[config.mk]
export PLATFORM = ihp-sg13g2
export DESIGN_NAME = arb_mux
export DESIGN_NICKNAME = d
export VERILOG_FILES = /design/src/rtl/arb_mux_pkg.sv /design/src/rtl/rr_grant.sv /design/src/rtl/arb_mux.sv
export SDC_FILE = /design/constraint.sdc
export NUM_CORES = 1
export LEC_CHECK = 0
export BUFFER_PORTS_ARGS = -buffer_cell sg13g2_buf_2
export CAP_MARGIN = 0
export CORE_MARGIN = 25
export CORE_UTILIZATION = 30
export CTS_CLUSTER_SIZE = 5
export DETAILED_ROUTE_END_ITERATION = 16
export HOLD_SLACK_MARGIN = 0.12
export MAX_ROUTING_LAYER = Metal4
export SLEW_MARGIN = 15
export SYNTH_ARGS = -nofsm -noshare
export SYNTH_HDL_FRONTEND = slang
export SYNTH_SLANG_ARGS = --single-unit
[constraint.sdc]
create_clock -name clk -period 0.84 [get_ports clk]
set_input_delay 0.042 -clock clk [delete_from_list [all_inputs] [get_ports clk]]
set_output_delay 0.042 -clock clk [all_outputs]
set_load 0.01 [all_outputs]
[src/rtl/arb_mux_pkg.sv]
// Shared definitions for the arb_mux streaming multiplexer: mode encodings
// and the grant-vector to channel-index conversion.
package arb_mux_pkg;

    localparam logic MODE_FIXED = 1'b0;
    localparam logic MODE_RR    = 1'b1;

    // Widest supported channel count; grant vectors are zero-extended to this.
    localparam int MAX_N = 16;

    // Convert a one-hot (or all-zero) grant vector to a binary channel index.
    function automatic logic [3:0] onehot_to_idx(input logic [MAX_N-1:0] oh);
        logic [3:0] idx;
        idx = '0;
        for (int i = 0; i < MAX_N; i++) begin
            if (oh[i]) begin
                idx = idx | 4'(i);
            end
        end
        return idx;
    endfunction

endpackage

[src/rtl/rr_grant.sv]
// Round-robin grant generator: rotates the request vector so the channel after
// ptr sits at bit 0, picks the lowest set bit, and rotates the pick back.
module rr_grant #(
    parameter int N = 4,
    localparam int CW = $clog2(N)
) (
    input  logic [N-1:0]  req,
    input  logic [CW-1:0] ptr,
    output logic [N-1:0]  grant
);

    logic [N-1:0] rot;
    logic [N-1:0] rot_pick;

    // Lowest set bit of the rotated request vector is the winner.
    assign rot_pick = rot & (~rot + N'(1));

    generate
        for (genvar gi = 0; gi < N; gi++) begin : g_rot
            // Bit gi of the rotated view is channel (ptr + 1 + gi) mod N.
            assign rot[gi]   = req[CW'((int'(ptr) + 1 + gi) % N)];
            // Channel gi lives at rotated position (gi - ptr - 1) mod N.
            assign grant[gi] = rot_pick[CW'((gi + 2 * N - 1 - int'(ptr)) % N)];
        end
    endgenerate

endmodule

[src/rtl/arb_mux.sv]
// N-channel registered multiplexer with valid/ready on every input and on the
// output. Channel choice is an explicit select, or round-robin among valid
// channels when built with ARB_MUX_RR_EN defined and mode is high. Without
// ARB_MUX_RR_EN the pointer and arbiter are absent and mode is ignored.
module arb_mux
    import arb_mux_pkg::*;
#(
    parameter int N = 4,
    parameter int W = 8,
    localparam int CW = $clog2(N)
) (
    input  logic            clk,
    input  logic            rst,
    input  logic            mode,
    input  logic [CW-1:0]   sel,
    input  logic [N-1:0]    in_valid,
    input  logic [N*W-1:0]  in_data,
    output logic [N-1:0]    in_ready,
    output logic            out_valid,
    output logic [W-1:0]    out_data,
    output logic [CW-1:0]   out_chan,
    input  logic            out_ready
);

    logic            out_valid_reg;
    logic [W-1:0]    out_data_reg;
    logic [CW-1:0]   out_chan_reg;

    logic            load;
    logic [N-1:0]    fixed_grant;
    logic [N-1:0]    grant;
    logic [N-1:0]    transfer;
    logic            any_transfer;
    logic [CW-1:0]   chan_idx;
    logic [W-1:0]    data_mask [N];
    logic [W-1:0]    data_next;

    // The output register can take a beat when empty or being drained.
    assign load = !out_valid_reg | out_ready;

    generate
        for (genvar gi = 0; gi < N; gi++) begin : g_chan
            // Fixed select ignores in_valid; an out-of-range sel matches nothing.
            assign fixed_grant[gi] = (sel == CW'(gi));
            assign data_mask[gi]   = grant[gi] ? in_data[gi*W +: W] : '0;
        end
    endgenerate

`ifdef ARB_MUX_RR_EN
    logic [CW-1:0] ptr_reg;
    logic [N-1:0]  rr_grant_vec;

    rr_grant #(.N(N)) u_rr_grant (
        .req   (in_valid),
        .ptr   (ptr_reg),
        .grant (rr_grant_vec)
    );

    assign grant = (mode == MODE_RR) ? rr_grant_vec : fixed_grant;

    // Pointer remembers the last round-robin winner; fixed-mode beats leave it alone.
    always_ff @(posedge clk) begin
        if (rst) begin
            ptr_reg <= CW'(N - 1);
        end else if (mode == MODE_RR && any_transfer) begin
            ptr_reg <= chan_idx;
        end
    end
`else
    logic mode_unused;
    assign mode_unused = mode;
    assign grant       = fixed_grant;
`endif

    assign in_ready     = rst ? '0 : (grant & {N{load}});
    assign transfer     = in_valid & in_ready;
    assign any_transfer = |transfer;
    assign chan_idx     = CW'(onehot_to_idx(MAX_N'(grant)));

    // Grant is one-hot, so OR-ing the masked channels selects the winner's data.
    always_comb begin
        data_next = '0;
        for (int i = 0; i < N; i++) begin
            data_next = data_next | data_mask[i];
        end
    end

    // Output register: load a new beat on transfer, otherwise empty out when drained.
    always_ff @(posedge clk) begin
        if (rst) begin
            out_valid_reg <= 1'b0;
            out_data_reg  <= '0;
            out_chan_reg  <= '0;
        end else if (load) begin
            out_valid_reg <= any_transfer;
            if (any_transfer) begin
                out_data_reg <= data_next;
                out_chan_reg <= chan_idx;
            end
        end
    end

    assign out_valid = out_valid_reg;
    assign out_data  = out_data_reg;
    assign out_chan  = out_chan_reg;

endmodule
[ihp-sg13g2_excerpts/config.mk]
# Excerpt of ihp-sg13g2/config.mk
# The design's config.mk overrides what is set with ?=.
export DONT_USE_CELLS += \
sg13g2_lgcp_1 \
sg13g2_sighold \
sg13g2_slgcp_1 \
sg13g2_dfrbp_2
export MIN_ROUTING_LAYER    ?= Metal2
export MAX_ROUTING_LAYER    ?= Metal5
[ihp-sg13g2_excerpts/tech.lef]
# Excerpt of ihp-sg13g2/lef/sg13g2_tech.lef
LAYER Metal2
  TYPE ROUTING ;
  DIRECTION VERTICAL ;
  PITCH 0.48 ;
  WIDTH 0.20 ;
END Metal2
LAYER Metal3
  TYPE ROUTING ;
  DIRECTION HORIZONTAL ;
  PITCH 0.42 ;
  WIDTH 0.20 ;
END Metal3
LAYER Metal4
  TYPE ROUTING ;
  DIRECTION VERTICAL ;
  PITCH 0.48 ;
  WIDTH 0.20 ;
END Metal4
LAYER Metal5
  TYPE ROUTING ;
  DIRECTION HORIZONTAL ;
  PITCH 0.42 ;
  WIDTH 0.20 ;
END Metal5
# Excerpt of ihp-sg13g2/lef/sg13g2_stdcell.lef
SITE CoreSite
  CLASS CORE ;
  SIZE 0.48 BY 3.78 ;
END CoreSite
[ihp-sg13g2_excerpts/setRC.tcl]
# Excerpt of ihp-sg13g2/setRC.tcl
# kohm/um and pF/um, for estimates until the routed wires are extracted.
set_layer_rc -layer Metal2 -resistance 2.53519E-03 -capacitance 1.69121E-04
set_layer_rc -layer Metal3 -resistance 1.54329E-03 -capacitance 1.82832E-04
set_layer_rc -layer Metal4 -resistance 6.31424E-04 -capacitance 1.66454E-04
set_layer_rc -layer Metal5 -resistance 6.84051E-04 -capacitance 8.57431E-05
set_wire_rc -signal -resistance 2.07259E-03 -capacitance 1.73072E-04
set_wire_rc -clock -resistance 2.48603E-03 -capacitance 1.44812E-04
[ihp-sg13g2_excerpts/cells.lib]
/* Parts of the Liberty data used for synthesis and timing (excerpt, values as in the source).
   Cells: for some kinds of gate, the type with the most instances after synthesis. It also covers
   part of the worst setup path after layout. Delay tables are given for some arcs of that path, cut
   to the rows and columns near its slews and loads. Other cells, attributes and tables are omitted.
   */
/* ihp-sg13g2/lib/sg13g2_stdcell_typ_1p20V_25C.lib */
library (sg13g2_stdcell_typ_1p20V_25C) {
  delay_model : table_lookup;
  capacitive_load_unit (1,pf);
  leakage_power_unit : "1pW";
  time_unit : "1ns";
  voltage_unit : "1V";
  input_threshold_pct_fall : 50;
  input_threshold_pct_rise : 50;
  nom_temperature : 25;
  nom_voltage : 1.2;
  output_threshold_pct_fall : 50;
  output_threshold_pct_rise : 50;
  slew_lower_threshold_pct_fall : 20;
  slew_lower_threshold_pct_rise : 20;
  slew_upper_threshold_pct_fall : 80;
  slew_upper_threshold_pct_rise : 80;
  operating_conditions (sg13g2_stdcell_typ_1p20V_25C) {
    process : 1;
    temperature : 25;
    voltage : 1.2;
  }
  lu_table_template (TIMING_DELAY_7x7ds1) {
    variable_1 : input_net_transition;
    variable_2 : total_output_net_capacitance;
  }
  cell (sg13g2_a21oi_1) {
    area : 9.072;
    cell_leakage_power : 114.477;
    pin (Y) {
      direction : "output";
      function : "!((A1*A2)+B1)";
      timing () {
        related_pin : "A2";
        timing_sense : negative_unate;
        timing_type : combinational;
        cell_fall (TIMING_DELAY_7x7ds1) {
          index_1 ("0.0966, 0.174");
          index_2 ("0.001, 0.0234");
          values ( \
            "0.0725252, 0.175583", \
            "0.0914559, 0.207923" \
          );
        }
      }
    }
    pin (A1) {
      direction : "input";
      capacitance : 0.00301392;
    }
    pin (A2) {
      direction : "input";
      capacitance : 0.00304949;
    }
    pin (B1) {
      direction : "input";
      capacitance : 0.00287829;
    }
  }
  cell (sg13g2_and3_2) {
    area : 12.7008;
    pin (X) {
      direction : "output";
      function : "(A*B*C)";
      timing () {
        related_pin : "B";
        timing_sense : positive_unate;
        timing_type : combinational;
        cell_fall (TIMING_DELAY_7x7ds1) {
          index_1 ("0.0186, 0.0966");
          index_2 ("0.001, 0.0468");
          values ( \
            "0.078297, 0.144475", \
            "0.118345, 0.185315" \
          );
        }
      }
    }
    pin (A) {
      direction : "input";
      capacitance : 0.00255446;
    }
    pin (B) {
      direction : "input";
      capacitance : 0.00252396;
    }
    pin (C) {
      direction : "input";
      capacitance : 0.00252784;
    }
  }
  cell (sg13g2_buf_8) {
    area : 23.5872;
    pin (X) {
      direction : "output";
      function : "A";
      timing () {
        related_pin : "A";
        timing_sense : positive_unate;
        timing_type : combinational;
        cell_fall (TIMING_DELAY_7x7ds1) {
          index_1 ("0.0186, 0.0966");
          index_2 ("0.001, 0.1872, 0.312");
          values ( \
            "0.0630408, 0.128584, 0.164302", \
            "0.100198, 0.166951, 0.202729" \
          );
        }
      }
    }
    pin (A) {
      direction : "input";
      capacitance : 0.00856578;
    }
  }
  cell (sg13g2_dfrbpq_1) {
    area : 48.9888;
    cell_leakage_power : 510.516;
    pin (Q) {
      direction : "output";
      function : "IQ";
    }
    pin (CLK) {
      direction : "input";
      capacitance : 0.00276968;
    }
    pin (D) {
      direction : "input";
      capacitance : 0.00141962;
    }
    pin (RESET_B) {
      direction : "input";
      capacitance : 0.00508666;
    }
    ff (IQ,IQN) {
      clear : "RESET_B'";
      clocked_on : "CLK";
      next_state : "D";
    }
  }
  cell (sg13g2_nand2b_2) {
    area : 14.5152;
    pin (Y) {
      direction : "output";
      function : "!(!A_N*B)";
      timing () {
        related_pin : "B";
        timing_sense : negative_unate;
        timing_type : combinational;
        cell_fall (TIMING_DELAY_7x7ds1) {
          index_1 ("0.0186, 0.0966, 0.174");
          index_2 ("0.001, 0.0468");
          values ( \
            "0.0274965, 0.129096", \
            "0.0485484, 0.170376", \
            "0.0602434, 0.206255" \
          );
        }
      }
    }
    pin (A_N) {
      direction : "input";
      capacitance : 0.00219968;
    }
    pin (B) {
      direction : "input";
      capacitance : 0.00561566;
    }
  }
  cell (sg13g2_nand3_1) {
    area : 9.072;
    cell_leakage_power : 87.1848;
    pin (Y) {
      direction : "output";
      function : "!(A*B*C)";
    }
    pin (A) {
      direction : "input";
      capacitance : 0.00287977;
    }
    pin (B) {
      direction : "input";
      capacitance : 0.00300949;
    }
    pin (C) {
      direction : "input";
      capacitance : 0.00297917;
    }
  }
}
## The excerpt's cells in the synthesized netlist

Instances and area:

| cell type | count | area (um2) |
|---|---|---|
| dfrbpq_1 | 11 | 538.9 |
| a21oi_1 | 11 | 99.8 |
| nand3_1 | 11 | 99.8 |
| buf_8 | 3 | 70.8 |
| nand2b_2 | 1 | 14.5 |
| other types (14) | 37 | 593.3 |
| all cells | 74 | 1417.0 |

## Worst setup path after layout, arc by arc

Extracted parasitics: loads include the wires, and delays are computed at the effective capacitance, not at the whole load.

- Kind: register to register
- Clock arrival at the launching flip-flop: 0.1676 ns

Arcs:

| cell type | pins | transitions | input wire delay (ns) | input transition (ns) | fanout | load capacitance (pF) | cell delay (ns) |
|---|---|---|---|---|---|---|---|
| dfrbpq_2 | CLK->Q | rise->rise | 0.0000 | 0.0685 | 3 | 0.0119 | 0.2086 |
| nand2b_2 | B->Y | rise->fall | 0.0000 | 0.0381 | 5 | 0.0184 | 0.0730 |
| and3_2 | B->X | fall->fall | 0.0003 | 0.0675 | 2 | 0.0201 | 0.1311 |
| buf_8 | A->X | fall->fall | 0.0002 | 0.0468 | 6 | 0.0299 | 0.0866 |
| o21ai_1 | A1->Y | fall->rise | 0.0004 | 0.0270 | 1 | 0.0068 | 0.1106 |
| a21oi_1 | A2->Y | rise->fall | 0.0001 | 0.1029 | 1 | 0.0025 | 0.0809 |

- Arrival time: 0.8595 ns
- Required time: 0.8921 ns
- Setup slack: 0.0326 ns

==> key figures <==
Layout
  • Reg area: roughly 540 um2
  • Max reg flops: 8
  • Area Overhead vs Synth: 46.5%
  • Final core utilization: 47.4%
  • Most common cell after layout, fill and taps aside: buf_2
  • Fill cells: 289
  • Share of layout cells above drive strength 1: 47.0%
  • Nets: 194
  • # diodes: 0
  • Multi-input logic area: 742 um2
  • Most frequent cells in the layout: buf_2, nand3_1, a21oi_1, tiehi

STA
  • Final worst setup slack: between 0.03 and 0.04 ns
  • Clock skew: 0.00497 ns
  • Final setup violation count: 0
  • Hold_ws: ~0.12 ns
  • RSZ-0062 raised after global routing: yes
  • Slew HR: 93.5%
  • Final Critical Period: roughly 0.8 ns
  • Final period util: between 90% and 100%
  • Fin. Hold Viols: 0
  • Slew Limit Fails: 0
  • Max-fanout violation count: 0
  • F_max: 1240 MHz
  • Worst Max-Slew Pin Slew: 0.163 ns

Floorplan
  • DIE WIDTH: 119 um
  • N_taps: 0
  • Core Footprint: approximately 4400 um2
  • IO Pins: 57
  • Die area: 14,100 um2
  • Site row count: 17
  • Die height: 119 um
  • Initial core utilization: around a third

Clock tree
  • Clk sink count: 11
  • Clock latency on the worst-skew pair: roughly 0.17 ns
  • H-Tree Depth: 1
  • Clock-pin slew on the worst setup and hold paths: 0.07 ns
  • CTS tree: built
  • Max Buffers Root-to-Sink: 2
  • Cts hold-fix bufs: 1
  • TritonCTS buffer count: 3
  • CTS root buffer: buf_2

Drt
  • Post-DR vias/cell: between 5 and 6
  • Post-Route WL: 4.51 mm
  • First-pass detailed-route iteration total: 4
  • Vias: about 820
  • WL per Instance: 29.9 um
  • DRT iter0 DRCs: 36
  • ANT nets after route: 0
  • DR DRC count: 0

Power
  • Worst IR Drop VDD: roughly 0.0042 V
  • Power Density: 610 nW/um2
  • Total leakage power: 152 nW
  • Pwr Total: 1.27 mW

Global route
  • First-pass GRT wire length: 6.52 mm
  • Vias in the first global route: between 800 and 900
  • Largest net degree at the start of global routing: 8
  • Total grt overflow: 0
  • Antenna violations before repair: 0
  • GRT Total Usage: 6.04%

Placed design
  • IO buf count: 55
  • Post-DP HPWL: ~4.1 mm
  • Dpl ws: -0.0294 ns
  • Placer Congestion: 0.671

Hold path
  • Min-delay worst type: input port to flip-flop
  • Hold Path Depth: 3

Worst setup path
  • Crit path arrival time: 0.86 ns
  • Critical path start-end classification: flip-flop to flip-flop
  • Slowest CP cell: dfrbpq_2
  • Crit-path max cell delay: 0.21 ns
  • Worst-path maximum fanout: 6
  • CP Cell Sequence: nand2b_2 -> and3_2 -> buf_8 -> o21ai_1 -> a21oi_1
  • Crit. End Element: flip-flop
  • Critical path launch point type: flip-flop
  • Worst EP required: 0.89 ns
  • Worst R2R Path Depth: 5

Status
  • Status: complete, no violations

Synthesis
  • Mean Syn Cell Area: 19.1 um2
  • Simple-Gate Fraction of Synth Area: 14.7%
  • Post-synthesis compound-gate area fraction: about 13%
  • Synth Register Bits: 11
  • Synthesized area: 1420 um2
  • Post-synthesis sequential area ratio: 38.0%
  • Post-Syn Instances: 74
  • Combinational family with the most area after synthesis: multiplexers
  • Xor/xnor share of the synthesized area: 0%
  • Synth warnings: 1
  • Yosys cell types: 19
  • Multiplexer area fraction after synthesis: 24.2%

Run
  • Max-Cap Viols: 0
==> synth_stat cells (all sizes together) <==
cell,number,share of area (%)
nand2b,1,1.0
mux2,2,2.7
o21ai,10,6.4
dfrbpq,11,38
or2,1,0.64
inv,2,0.77
nor2b,1,0.64
a21oi,11,7.0
mux4,8,22
nand3,11,7.0
tiehi,1,0.51
nor4,4,3.1
buf,8,8.3
and3,2,1.8
nor2,1,0.51
==> layout make-up <==
type                    instances  area share, %
repair buffers                 71           32.3
clock inverters                 1          0.262
multi-input cells              52           35.8
tie cells                      11           3.85
clock buffers                   3           1.31
flip-flops and latches         11           26.0
inverters                       2          0.524
==> routing by layer <==
| layer | track usage, % | vias up | wire length (um) |
|---|---|---|---|
| Metal1 | - | 441 | - |
| Metal2 | 12.0 | 366 | 2690 |
| Metal3 | 6.10 | 10 | 1730 |
| Metal4 | 0 | 0 | 85 |
| Metal5 | - | - | 0 |
==> per-stage QoR <==
step	instances	setup TNS (ns)	cell area, um2
after CTS	150	0	2050
final	151	0	2080
after global placement	145	0	2000
after global routing	151	-0.107	2080
after detailed placement	145	-0.0955	2000
after floorplan	84	0	1490
==> logic make-up (layout without fill, tap and decap cells) <==
| group | Yosys count | after routing |
|---|---|---|
| AOI/OAI and AO/OA | 21 | 21 |
| and+or+nand+nor | 21 | 21 |
| DFF | 11 | 11 |
| muxes | 10 | 10 |
| buffers and inverters | 10 | 77 |
| other | 1 | 11 |
==> power by group <==
part	total [mW]	internal, mW	switching, mW
combinational	0.311	0.175	0.135
clock	0.187	0.0751	0.112
sequential	0.769	0.755	0.0134
total	1.27	1.01	0.261
==> worst paths after layout <==
path                                  start           to  slack [ns]
worst min-delay path              out_ready    out_valid        0.12
worst max-delay path              out_valid  out_data[0]        0.03
worst max register to register    out_valid  out_data[0]        0.03
worst min register to register  out_data[6]  out_data[6]        0.31
==> timing repair <==
item / in CTS / in global routing
hold endpoints to repair: 2 / 1
gates resized for setup: 1 / 4
setup buffers: 0 / 1
pin swaps: 0 / 6
endpoints found under the setup margin: 3 / 13
==> critical path: cells and delay by family, from the launching register on <==
family | cells | cell delay, ns
compound gates | 2 | 0.19
buf+inv | 1 | 0.09
flops | 1 | 0.21
simple gates | 2 | 0.20
Power figures use the tool's default switching activity.
